==> src/rtl/proc_pkg.sv <==
// Shared processor definitions: default widths, loader FSM states and the boot image word.
package proc_pkg;

  localparam int unsigned INSTR_WIDTH_DEF = 10;
  localparam int unsigned ADDR_WIDTH_DEF  = 8;

  localparam logic [9:0] BOOT_WORD0 = 10'b1001000001;

  typedef enum logic [1:0] {
    LD_IDLE    = 2'd0,
    LD_COLLECT = 2'd1,
    LD_WRITE   = 2'd2,
    LD_DONE    = 2'd3
  } ld_state_t;

  function automatic int unsigned ceil_div(input int unsigned a, input int unsigned b);
    return (a + b - 1) / b;
  endfunction

endpackage

==> src/rtl/instr_ram.sv <==
// Synchronous RAM: one registered read port, one write port, preloaded boot image.
module instr_ram #(
  parameter int unsigned WIDTH  = 10,
  parameter int unsigned DEPTH  = 256,
  parameter int unsigned ADDR_W = $clog2(DEPTH),
  parameter logic [WIDTH-1:0] INIT_WORD0 = '0
) (
  input  logic              clk,
  input  logic              reset,
  input  logic              rd_en,
  input  logic [ADDR_W-1:0] rd_addr,
  output logic [WIDTH-1:0]  rd_data,
  input  logic              wr_en,
  input  logic [ADDR_W-1:0] wr_addr,
  input  logic [WIDTH-1:0]  wr_data
);

  logic [WIDTH-1:0] mem [DEPTH];
  logic [WIDTH-1:0] rd_data_q;

  // Power-up program image; the array itself is never touched by reset.
  initial begin
    for (int unsigned i = 0; i < DEPTH; i++) begin
      mem[ADDR_W'(i)] = '0;
    end
    mem[0] = INIT_WORD0;
  end

  always_ff @(posedge clk) begin
    if (wr_en) begin
      mem[wr_addr] <= wr_data;
    end
  end

  // Output register resets to zero and holds when no read is issued.
  always_ff @(posedge clk) begin
    if (reset) begin
      rd_data_q <= '0;
    end else if (rd_en) begin
      rd_data_q <= mem[rd_addr];
    end
  end

  assign rd_data = rd_data_q;

endmodule

==> src/rtl/instr_mem_loader.sv <==
// Instruction memory with a one-cycle fetch port and a byte-stream program loader.
module instr_mem_loader
  import proc_pkg::*;
#(
  parameter int unsigned INSTR_WIDTH = INSTR_WIDTH_DEF,
  parameter int unsigned ADDR_WIDTH  = ADDR_WIDTH_DEF,
  parameter int unsigned BYTE_WIDTH  = 8
) (
  input  logic                  clk,
  input  logic                  reset,
  input  logic                  fetch_en,
  input  logic [ADDR_WIDTH-1:0] fetch_addr,
  output logic [INSTR_WIDTH-1:0] instruction,
  output logic                  instr_valid,
  input  logic                  load_start,
  input  logic [ADDR_WIDTH:0]   load_count,
  input  logic [BYTE_WIDTH-1:0] load_byte,
  input  logic                  load_byte_valid,
  output logic                  load_ready,
  output logic                  loading,
  output logic                  load_done,
  output logic                  load_err
);

  localparam int unsigned DEPTH  = 1 << ADDR_WIDTH;
  localparam int unsigned BPW    = ceil_div(INSTR_WIDTH, BYTE_WIDTH);
  localparam int unsigned BIDX_W = $clog2(BPW + 1);
  localparam int unsigned CNT_W  = ADDR_WIDTH + 1;

  localparam logic [CNT_W-1:0]  DEPTH_C  = CNT_W'(DEPTH);
  localparam logic [CNT_W-1:0]  ONE_C    = CNT_W'(1);
  localparam logic [BIDX_W-1:0] LAST_IDX = BIDX_W'(BPW - 1);

  ld_state_t               state_q, state_d;
  logic [CNT_W-1:0]        count_q, count_d;
  logic [ADDR_WIDTH-1:0]   word_ptr_q, word_ptr_d;
  logic [BIDX_W-1:0]       byte_idx_q, byte_idx_d;
  logic [INSTR_WIDTH-1:0]  asm_q, asm_d;
  logic                    load_err_q, load_err_d;
  logic                    instr_valid_q, instr_valid_d;

  logic                    rd_en;
  logic                    wr_en;
  logic                    byte_xfer;
  logic [INSTR_WIDTH-1:0]  lane_hit;
  logic [INSTR_WIDTH-1:0]  lane_bits;

  // Static bit-to-byte lane map; bits at or above INSTR_WIDTH of the last byte are simply never mapped.
  for (genvar b = 0; b < INSTR_WIDTH; b++) begin : g_lane
    localparam logic [BIDX_W-1:0] LANE = BIDX_W'(b / BYTE_WIDTH);
    assign lane_hit[b]  = (byte_idx_q == LANE);
    assign lane_bits[b] = load_byte[b % BYTE_WIDTH];
  end

  assign byte_xfer = (state_q == LD_COLLECT) && load_byte_valid;

  always_comb begin
    state_d    = state_q;
    count_d    = count_q;
    word_ptr_d = word_ptr_q;
    byte_idx_d = byte_idx_q;
    asm_d      = asm_q;
    load_err_d = load_err_q;
    wr_en      = 1'b0;

    unique case (state_q)
      LD_IDLE: begin
        if (load_start) begin
          if ((load_count != '0) && (load_count <= DEPTH_C)) begin
            count_d    = load_count;
            word_ptr_d = '0;
            byte_idx_d = '0;
            load_err_d = 1'b0;
            state_d    = LD_COLLECT;
          end else begin
            load_err_d = 1'b1;
          end
        end
      end
      LD_COLLECT: begin
        if (byte_xfer) begin
          asm_d = (asm_q & ~lane_hit) | (lane_bits & lane_hit);
          if (byte_idx_q == LAST_IDX) begin
            byte_idx_d = '0;
            state_d    = LD_WRITE;
          end else begin
            byte_idx_d = byte_idx_q + 1'b1;
          end
        end
      end
      LD_WRITE: begin
        wr_en      = !reset;
        word_ptr_d = word_ptr_q + 1'b1;
        if ({1'b0, word_ptr_q} == (count_q - ONE_C)) begin
          state_d = LD_DONE;
        end else begin
          state_d = LD_COLLECT;
        end
      end
      LD_DONE: begin
        state_d = LD_IDLE;
      end
      default: begin
        state_d = LD_IDLE;
      end
    endcase
  end

  assign rd_en         = fetch_en && (state_q == LD_IDLE);
  assign instr_valid_d = rd_en;

  always_ff @(posedge clk) begin
    if (reset) begin
      state_q       <= LD_IDLE;
      count_q       <= '0;
      word_ptr_q    <= '0;
      byte_idx_q    <= '0;
      asm_q         <= '0;
      load_err_q    <= 1'b0;
      instr_valid_q <= 1'b0;
    end else begin
      state_q       <= state_d;
      count_q       <= count_d;
      word_ptr_q    <= word_ptr_d;
      byte_idx_q    <= byte_idx_d;
      asm_q         <= asm_d;
      load_err_q    <= load_err_d;
      instr_valid_q <= instr_valid_d;
    end
  end

  instr_ram #(
    .WIDTH      (INSTR_WIDTH),
    .DEPTH      (DEPTH),
    .ADDR_W     (ADDR_WIDTH),
    .INIT_WORD0 (INSTR_WIDTH'(BOOT_WORD0))
  ) u_ram (
    .clk     (clk),
    .reset   (reset),
    .rd_en   (rd_en),
    .rd_addr (fetch_addr),
    .rd_data (instruction),
    .wr_en   (wr_en),
    .wr_addr (word_ptr_q),
    .wr_data (asm_q)
  );

  assign instr_valid = instr_valid_q;
  assign load_ready  = (state_q == LD_COLLECT);
  assign loading     = (state_q != LD_IDLE);
  assign load_done   = (state_q == LD_DONE);
  assign load_err    = load_err_q;

endmodule

==> config.mk <==
export PLATFORM = asap7
export DESIGN_NAME = instr_mem_loader
export DESIGN_NICKNAME = d
export VERILOG_FILES = /design/src/rtl/proc_pkg.sv /design/src/rtl/instr_ram.sv /design/src/rtl/instr_mem_loader.sv
export SDC_FILE = /design/constraint.sdc
export NUM_CORES = 2
export LEC_CHECK = 0
export BUFFER_PORTS_ARGS = -buffer_cell BUFx2_ASAP7_75t_R
export CAP_MARGIN = 10
export CORE_MARGIN = 1
export CORE_UTILIZATION = 55
export CORNER = TC
export DETAILED_ROUTE_END_ITERATION = 10
export GPL_TIMING_DRIVEN = 0
export PLACE_DENSITY = 0.78
export SETUP_SLACK_MARGIN = 10.0
export SYNTH_ARGS = -nofsm -noshare
export SYNTH_HDL_FRONTEND = slang
export SYNTH_HIERARCHICAL = 1
export SYNTH_MINIMUM_KEEP_SIZE = 0
export SYNTH_SLANG_ARGS = --single-unit
==> constraint.sdc <==
# times in ps, capacitances in fF
create_clock -name clk -period 695 [get_ports clk]
set_input_delay 34.75 -clock clk [delete_from_list [all_inputs] [get_ports clk]]
set_output_delay 34.75 -clock clk [all_outputs]
set_load 2 [all_outputs]
== Word level (Yosys, flattened, before mapping) ==
Memories as Yosys holds them, arrays and structs flattened. A register that Yosys moved wholly into a read port is not among the register bits.
Index checks and enable logic that the tools add are counted.
Storage, ports and cells
  memory bits (writable): 2560
  register bits: 33
  memories: 1
  bits of input ports: 30
  output and inout bits: 15
  word-level logic and storage cells: 59
Operators by class
  equality and inequality tests: 9
  order comparisons: 1
  add/sub/neg operators: 3
  bitwise logic cells: 4
  reductions and logical operators: 16
  mux-type cells: 18
Memory list
  u_ram.mem: words 256, width 10, rd ports 1, clocked after Yosys merged registers in 1, wr ports 1, RTL line instr_ram.sv:18  | logic [WIDTH-1:0] mem [DEPTH];
Operator list (number)
  bitwise AND 10 bit: 2
  two-way mux 2 bit: 9
  two-way mux 8 bit: 2
  case mux 8 bit (2 select lines): 1
  NOT 10 bit: 1
  OR 10 bit: 1
  equality test 8 x 9 -> 1 bit: 1
  less-or-equal comparator 9 bit, second input constant: 1
  nonzero test 9 bit: 1
  subtractor 9 x 1 -> 9 bit, second input constant: 1
  adder 8 x 1 -> 8 bit, second input constant: 1
  case mux 2 bit (4 select lines): 1
  AND reduction 4 bit: 2
  AND reduction 3 bit: 2
  nonzero test 2 bit: 3
  equality test 2 x 1 -> 1 bit, second input constant: 2
  equality test 2 bit, second input constant: 2
  zero test 2 bit: 2
  two-way mux 1 bit: 4
  inequality test 2 x 1 -> 1 bit, second input constant: 2
  inequality test 2 bit, second input constant: 2
  case mux 2 bit (2 select lines): 1
  AND reduction 2 bit: 2
  logical AND 1 bit: 3
  other kinds (2): 2

== Longest topological paths before layout ==
  depth after elaboration: 5
  depth in mapped cells: 13
  mapped depth without buffers: 8

== Modules after synthesis ==
Netlist, hierarchy kept.
By module, submodules not included
  instr_ram: area each 1726.272 um^2, instances 1, cells an instance 13408, sequential area each 749.412 um^2
  instr_mem_loader: area each 26.084 um^2, instances 1, cells an instance 205, sequential area each 9.623 um^2

== Worst setup path before layout ==
OpenSTA, ideal clock, no wires.
  path kind: reg2reg
  start: register state_q[1]
  end: memory u_ram.mem[7][0]
  cell stages (with the launch flop): 11
  setup time: 5.7 ps
  slack: 305.0 ps
  arrival time: 384.3 ps
  cells stage by stage: DFFHQNx1 -> BUFx2 -> INVx1 -> AND3x1 -> AND3x1 -> BUFx2 -> AND3x1 -> BUFx2 -> NAND2x1 -> BUFx2 -> OA21x2
On the way
  longest elaborated chain between the ends: 4
RTL lines
  start: declaration: RTL line instr_mem_loader.sv:34  | ld_state_t state_q, state_d;
  start signal: assignment: RTL line instr_mem_loader.sv:122  | state_q <= state_d;
  equality test 2 bit: RTL line instr_mem_loader.sv:66  | unique case (state_q)
  two-way mux 1 bit: RTL line instr_mem_loader.sv:66
  via wr_en: RTL line instr_mem_loader.sv:43  | logic wr_en;
  two-way mux 1 bit: RTL line instr_ram.sv:30  | if (wr_en) begin
  two-way mux 1 bit (not written as such): RTL line instr_ram.sv:31  | mem[wr_addr] <= wr_data;
  end: declaration: RTL line instr_ram.sv:18
The timed path passes the listed nets, and every way through them passes these cells.

== Final worst setup path ==
  start: register state_q[1]
  end: memory u_ram.mem[7][7]
The elaborated chain is that of the path after synthesis.

==> impl_results.md <==
- Fraction of layout cells with a size suffix above 1: 0.263
- Synth Warn #: 33
- Placer congestion estimate: 0.847
- Post-synth top cells: 2,825 x AO21x1, 2,603 x DFFHQNx1, 2,497 x NOR2x1, 1,251 x BUFx2, 929 x NAND2x1
- Initial Util: 0.553
- Post-synthesis cell area: between 1500 and 2000 sq um
- CTS tree: done
- Number of remaining DRC errors: 0
- CP Buf/Inv Count: 5
- Root buf cell: BUFx16f
- Yosys cell types: 43
- Largest net degree at the start of global routing: 27
- Die footprint: between 3000 and 4000 sq um
- Placed Area: 1770 sq um
- Crit Path Max Fanout: 10
- CP startpoint: state_q[1]
- Final slew viol count: 0
- Worst EP arrival: 789 ps
- RR Startpoint: state_q[1]
- Clock Sinks: 2,603
- Leak: approximately 1800 nW
- Cell area after layout: 1870 sq um
- Worst hold start: load_byte[3]
- Unrepaired setup endpoints after global routing: no
- Vias in the first global route: between 100k and 150k
- First-pass GRT wire length: 113,000 um
- Post-DP HPWL: 61,400 um
- Syn_area_per_cell: 0.129 sq um
- Max-Cap Viols: 0
- Critical path depth in cells: 10
- Largest area contributor in the netlist: DFFHQNx1
- Die Y: 58.4 um
- Congestion Overflow GR: 0
- FF-to-FF End: u_ram/mem[7][7]
- Crit. End Element: flop
- Yosys top cell area share: 0.433
- Fmax: 1.49 GHz
- N_diodes: 0
- First-pass iteration count of the detailed router: 8
- Worst path slowest cell: AND3x1
- Power per cell area: 5230 nW/um^2
- Via-per-instance ratio: 11.2
- IO Port Bufs: around 40
- Slew HR: 0.161
- CTS max path bufs: 4
- Area Growth Syn to Fin: 6.43%
- Worst-Margin Slew: 269 ps
- Routed len/inst: 6.26 um
- Final Hold Viols: 0
- Register area share after synthesis: 0.433
- Final WS setup: 23.2 ps
- Fin crit share: 0.967
- Crit path to: u_ram/mem[7][7]
- GRT Util Overall: 0.305
- Clock latency on the worst-skew pair: 131 ps
- Skew final: 17.0 ps
- Num ports: 45
- Final core utilization: 0.589
- Setup TNS: 0 ps
- CP required: 812 ps
- Crit path cell chain: BUFx2, INVx1, AND3x1, AND3x1, BUFx2, AND3x1, BUFx2, NAND2x1, BUFx2, OA21x2
- Initial drt markers: 6,469
- Top area cells in the synthesized netlist: DFFHQNx1 43%, AO21x1 14%, NOR2x1 12%, OA211x2 5.2%, BUFx2 5.2%
- Most frequent cell on the critical path: BUFx2
- Syn nets: 13,643
- Worst VDD drop: 2.64 mV
- Delay-heaviest family, CP: simple AND/OR/NAND/NOR gates
- H-Tree Depth: 4
- Post-route ant nets: 0
- DIE WIDTH: 58.4 um
- Min cycle time layout: around 670 ps
- CP Launch Type: flop
- Crit-path max cell delay: 124 ps
- Final #Nets: 13,950
- Worst R2R Setup Slack: 23 ps
- Core footprint: around 3200 sq um
- # rows: roughly 210
- Via Count: 163,778
- Postcts setup bufs: 0
- Total wire length: 91,700 um
- Tot Pwr: 9.75 mW
- R2R cell count: 10
- Status: complete, no violations
- Main flop type after synthesis: DFFHQNx1
- Total CTS buffers: 144
- Clk slew on worst S/H paths: 19 ps
- Hold crit path type: primary input to flop
- Final setup fails: 0
- Seq cells post-synth: around 2,600
- Top-count cell post-synth: AO21x1
- DP Worst Slack: 62.7 ps
- Async S/R FF share, synth: 0
- Crit path kind: flop to flop
- Cells after Synth: 13,613
==> how the worst min path moves through the flow <==
stage                             endpoint  slack (ps)  cells after the start
after floorplan              word_ptr_q[7]          29                      1
after global placement    u_ram/mem[14][5]          55                      1
after detailed placement  u_ram/mem[14][5]          55                      1
after CTS                         asm_q[4]           2                      7
after global routing              asm_q[3]          18                      7
final                             asm_q[3]          20                      7
==> stage by stage <==
| stage | instances | hold WS [ps] |
|---|---|---|
| after floorplan | 13613 | 29.5 |
| after global placement | 14280 | 55.2 |
| after detailed placement | 14280 | 55.4 |
| after CTS | 14653 | 1.81 |
| after global routing | 14653 | 18.3 |
| final | 14653 | 19.9 |
==> area by class of cell <==
class / instances / area, sq um
multi-input combinational: 9064 / 866
clock buffer: 228 / 79.2
tap: 626 / 18.3
sequential: 2603 / 759
fill: 16057 / 1300
timing repair buffer: 161 / 11.7
inverter: 583 / 25.5
buffer: 1363 / 102
clock inverter: 25 / 3.51
==> power breakdown <==
| part | switching (mW) | total [mW] | internal, mW |
|---|---|---|---|
| Clock | 1.71 | 4.26 | 2.56 |
| Combinational | 0.751 | 1.03 | 0.279 |
| Sequential | 0.0127 | 4.45 | 4.44 |
==> cell usage in the layout (no fill, tap or decap), types with 9 or more instances in the layout <==
cell type,netlist,routed
AND2x2,395,395
AND3x1,176,176
AND4x1,18,18
AO21x1,2825,2825
AO221x1,79,79
AO32x1,35,35
AO33x2,65,65
AOI211x1,221,221
AOI21x1,16,16
BUFx10,0,26
BUFx16f,0,17
BUFx2,1251,1425
BUFx24,0,148
BUFx3,95,95
BUFx4f,6,30
BUFx6f,9,9
DFFHQNx1,2603,2603
INVx1,582,582
INVx3,1,15
NAND2x1,929,929
NOR2x1,2497,2497
OA211x2,788,788
OA21x2,139,139
OA221x2,30,30
OA33x2,71,71
OAI21x1,183,183
OR2x2,401,401
OR3x1,29,29
OR4x1,126,126
OR5x1,9,9
==> tightest hold or removal path: cells and delay by family <==
kind,cells,cell delay [ps]
AO/OA/AOI/OAI,1,29
buffers and inverters,6,101
==> logic make-up after synthesis <==
logic type	share of synthesized area
XOR/XNOR	0.000824
flip-flops	0.433
AO/OA/AOI/OAI	0.262
buffers and inverters	0.0728
AND/OR/NAND/NOR	0.231
==> sequential cells by signal, indices dropped and copies added (netlist names), 2 cells and up <==
name           count
count_q            9
byte_idx_q         2
u_ram/mem       2560
state_q            2
asm_q             10
word_ptr_q         8
u_ram/rd_data     10
==> per-layer routing <==
layer | track usage | vias to the layer above | routed length (um)
M4 | 0.298 | 8060 | 24700
M5 | 0.203 | 2214 | 11200
M7 | 0.00251 | - | 174
M2 | 0.523 | 81737 | 18600
M3 | 0.506 | 25290 | 34400
M6 | 0.0168 | 136 | 2650
M1 | - | 46341 | -
==> repair_timing <==
action / CTS / global route
hold endpoints to repair: 43 / 0
gates resized for setup: 0 / 0
hold buffers: 120 / 0
No activity file was read; power rests on OpenSTA's default activity.
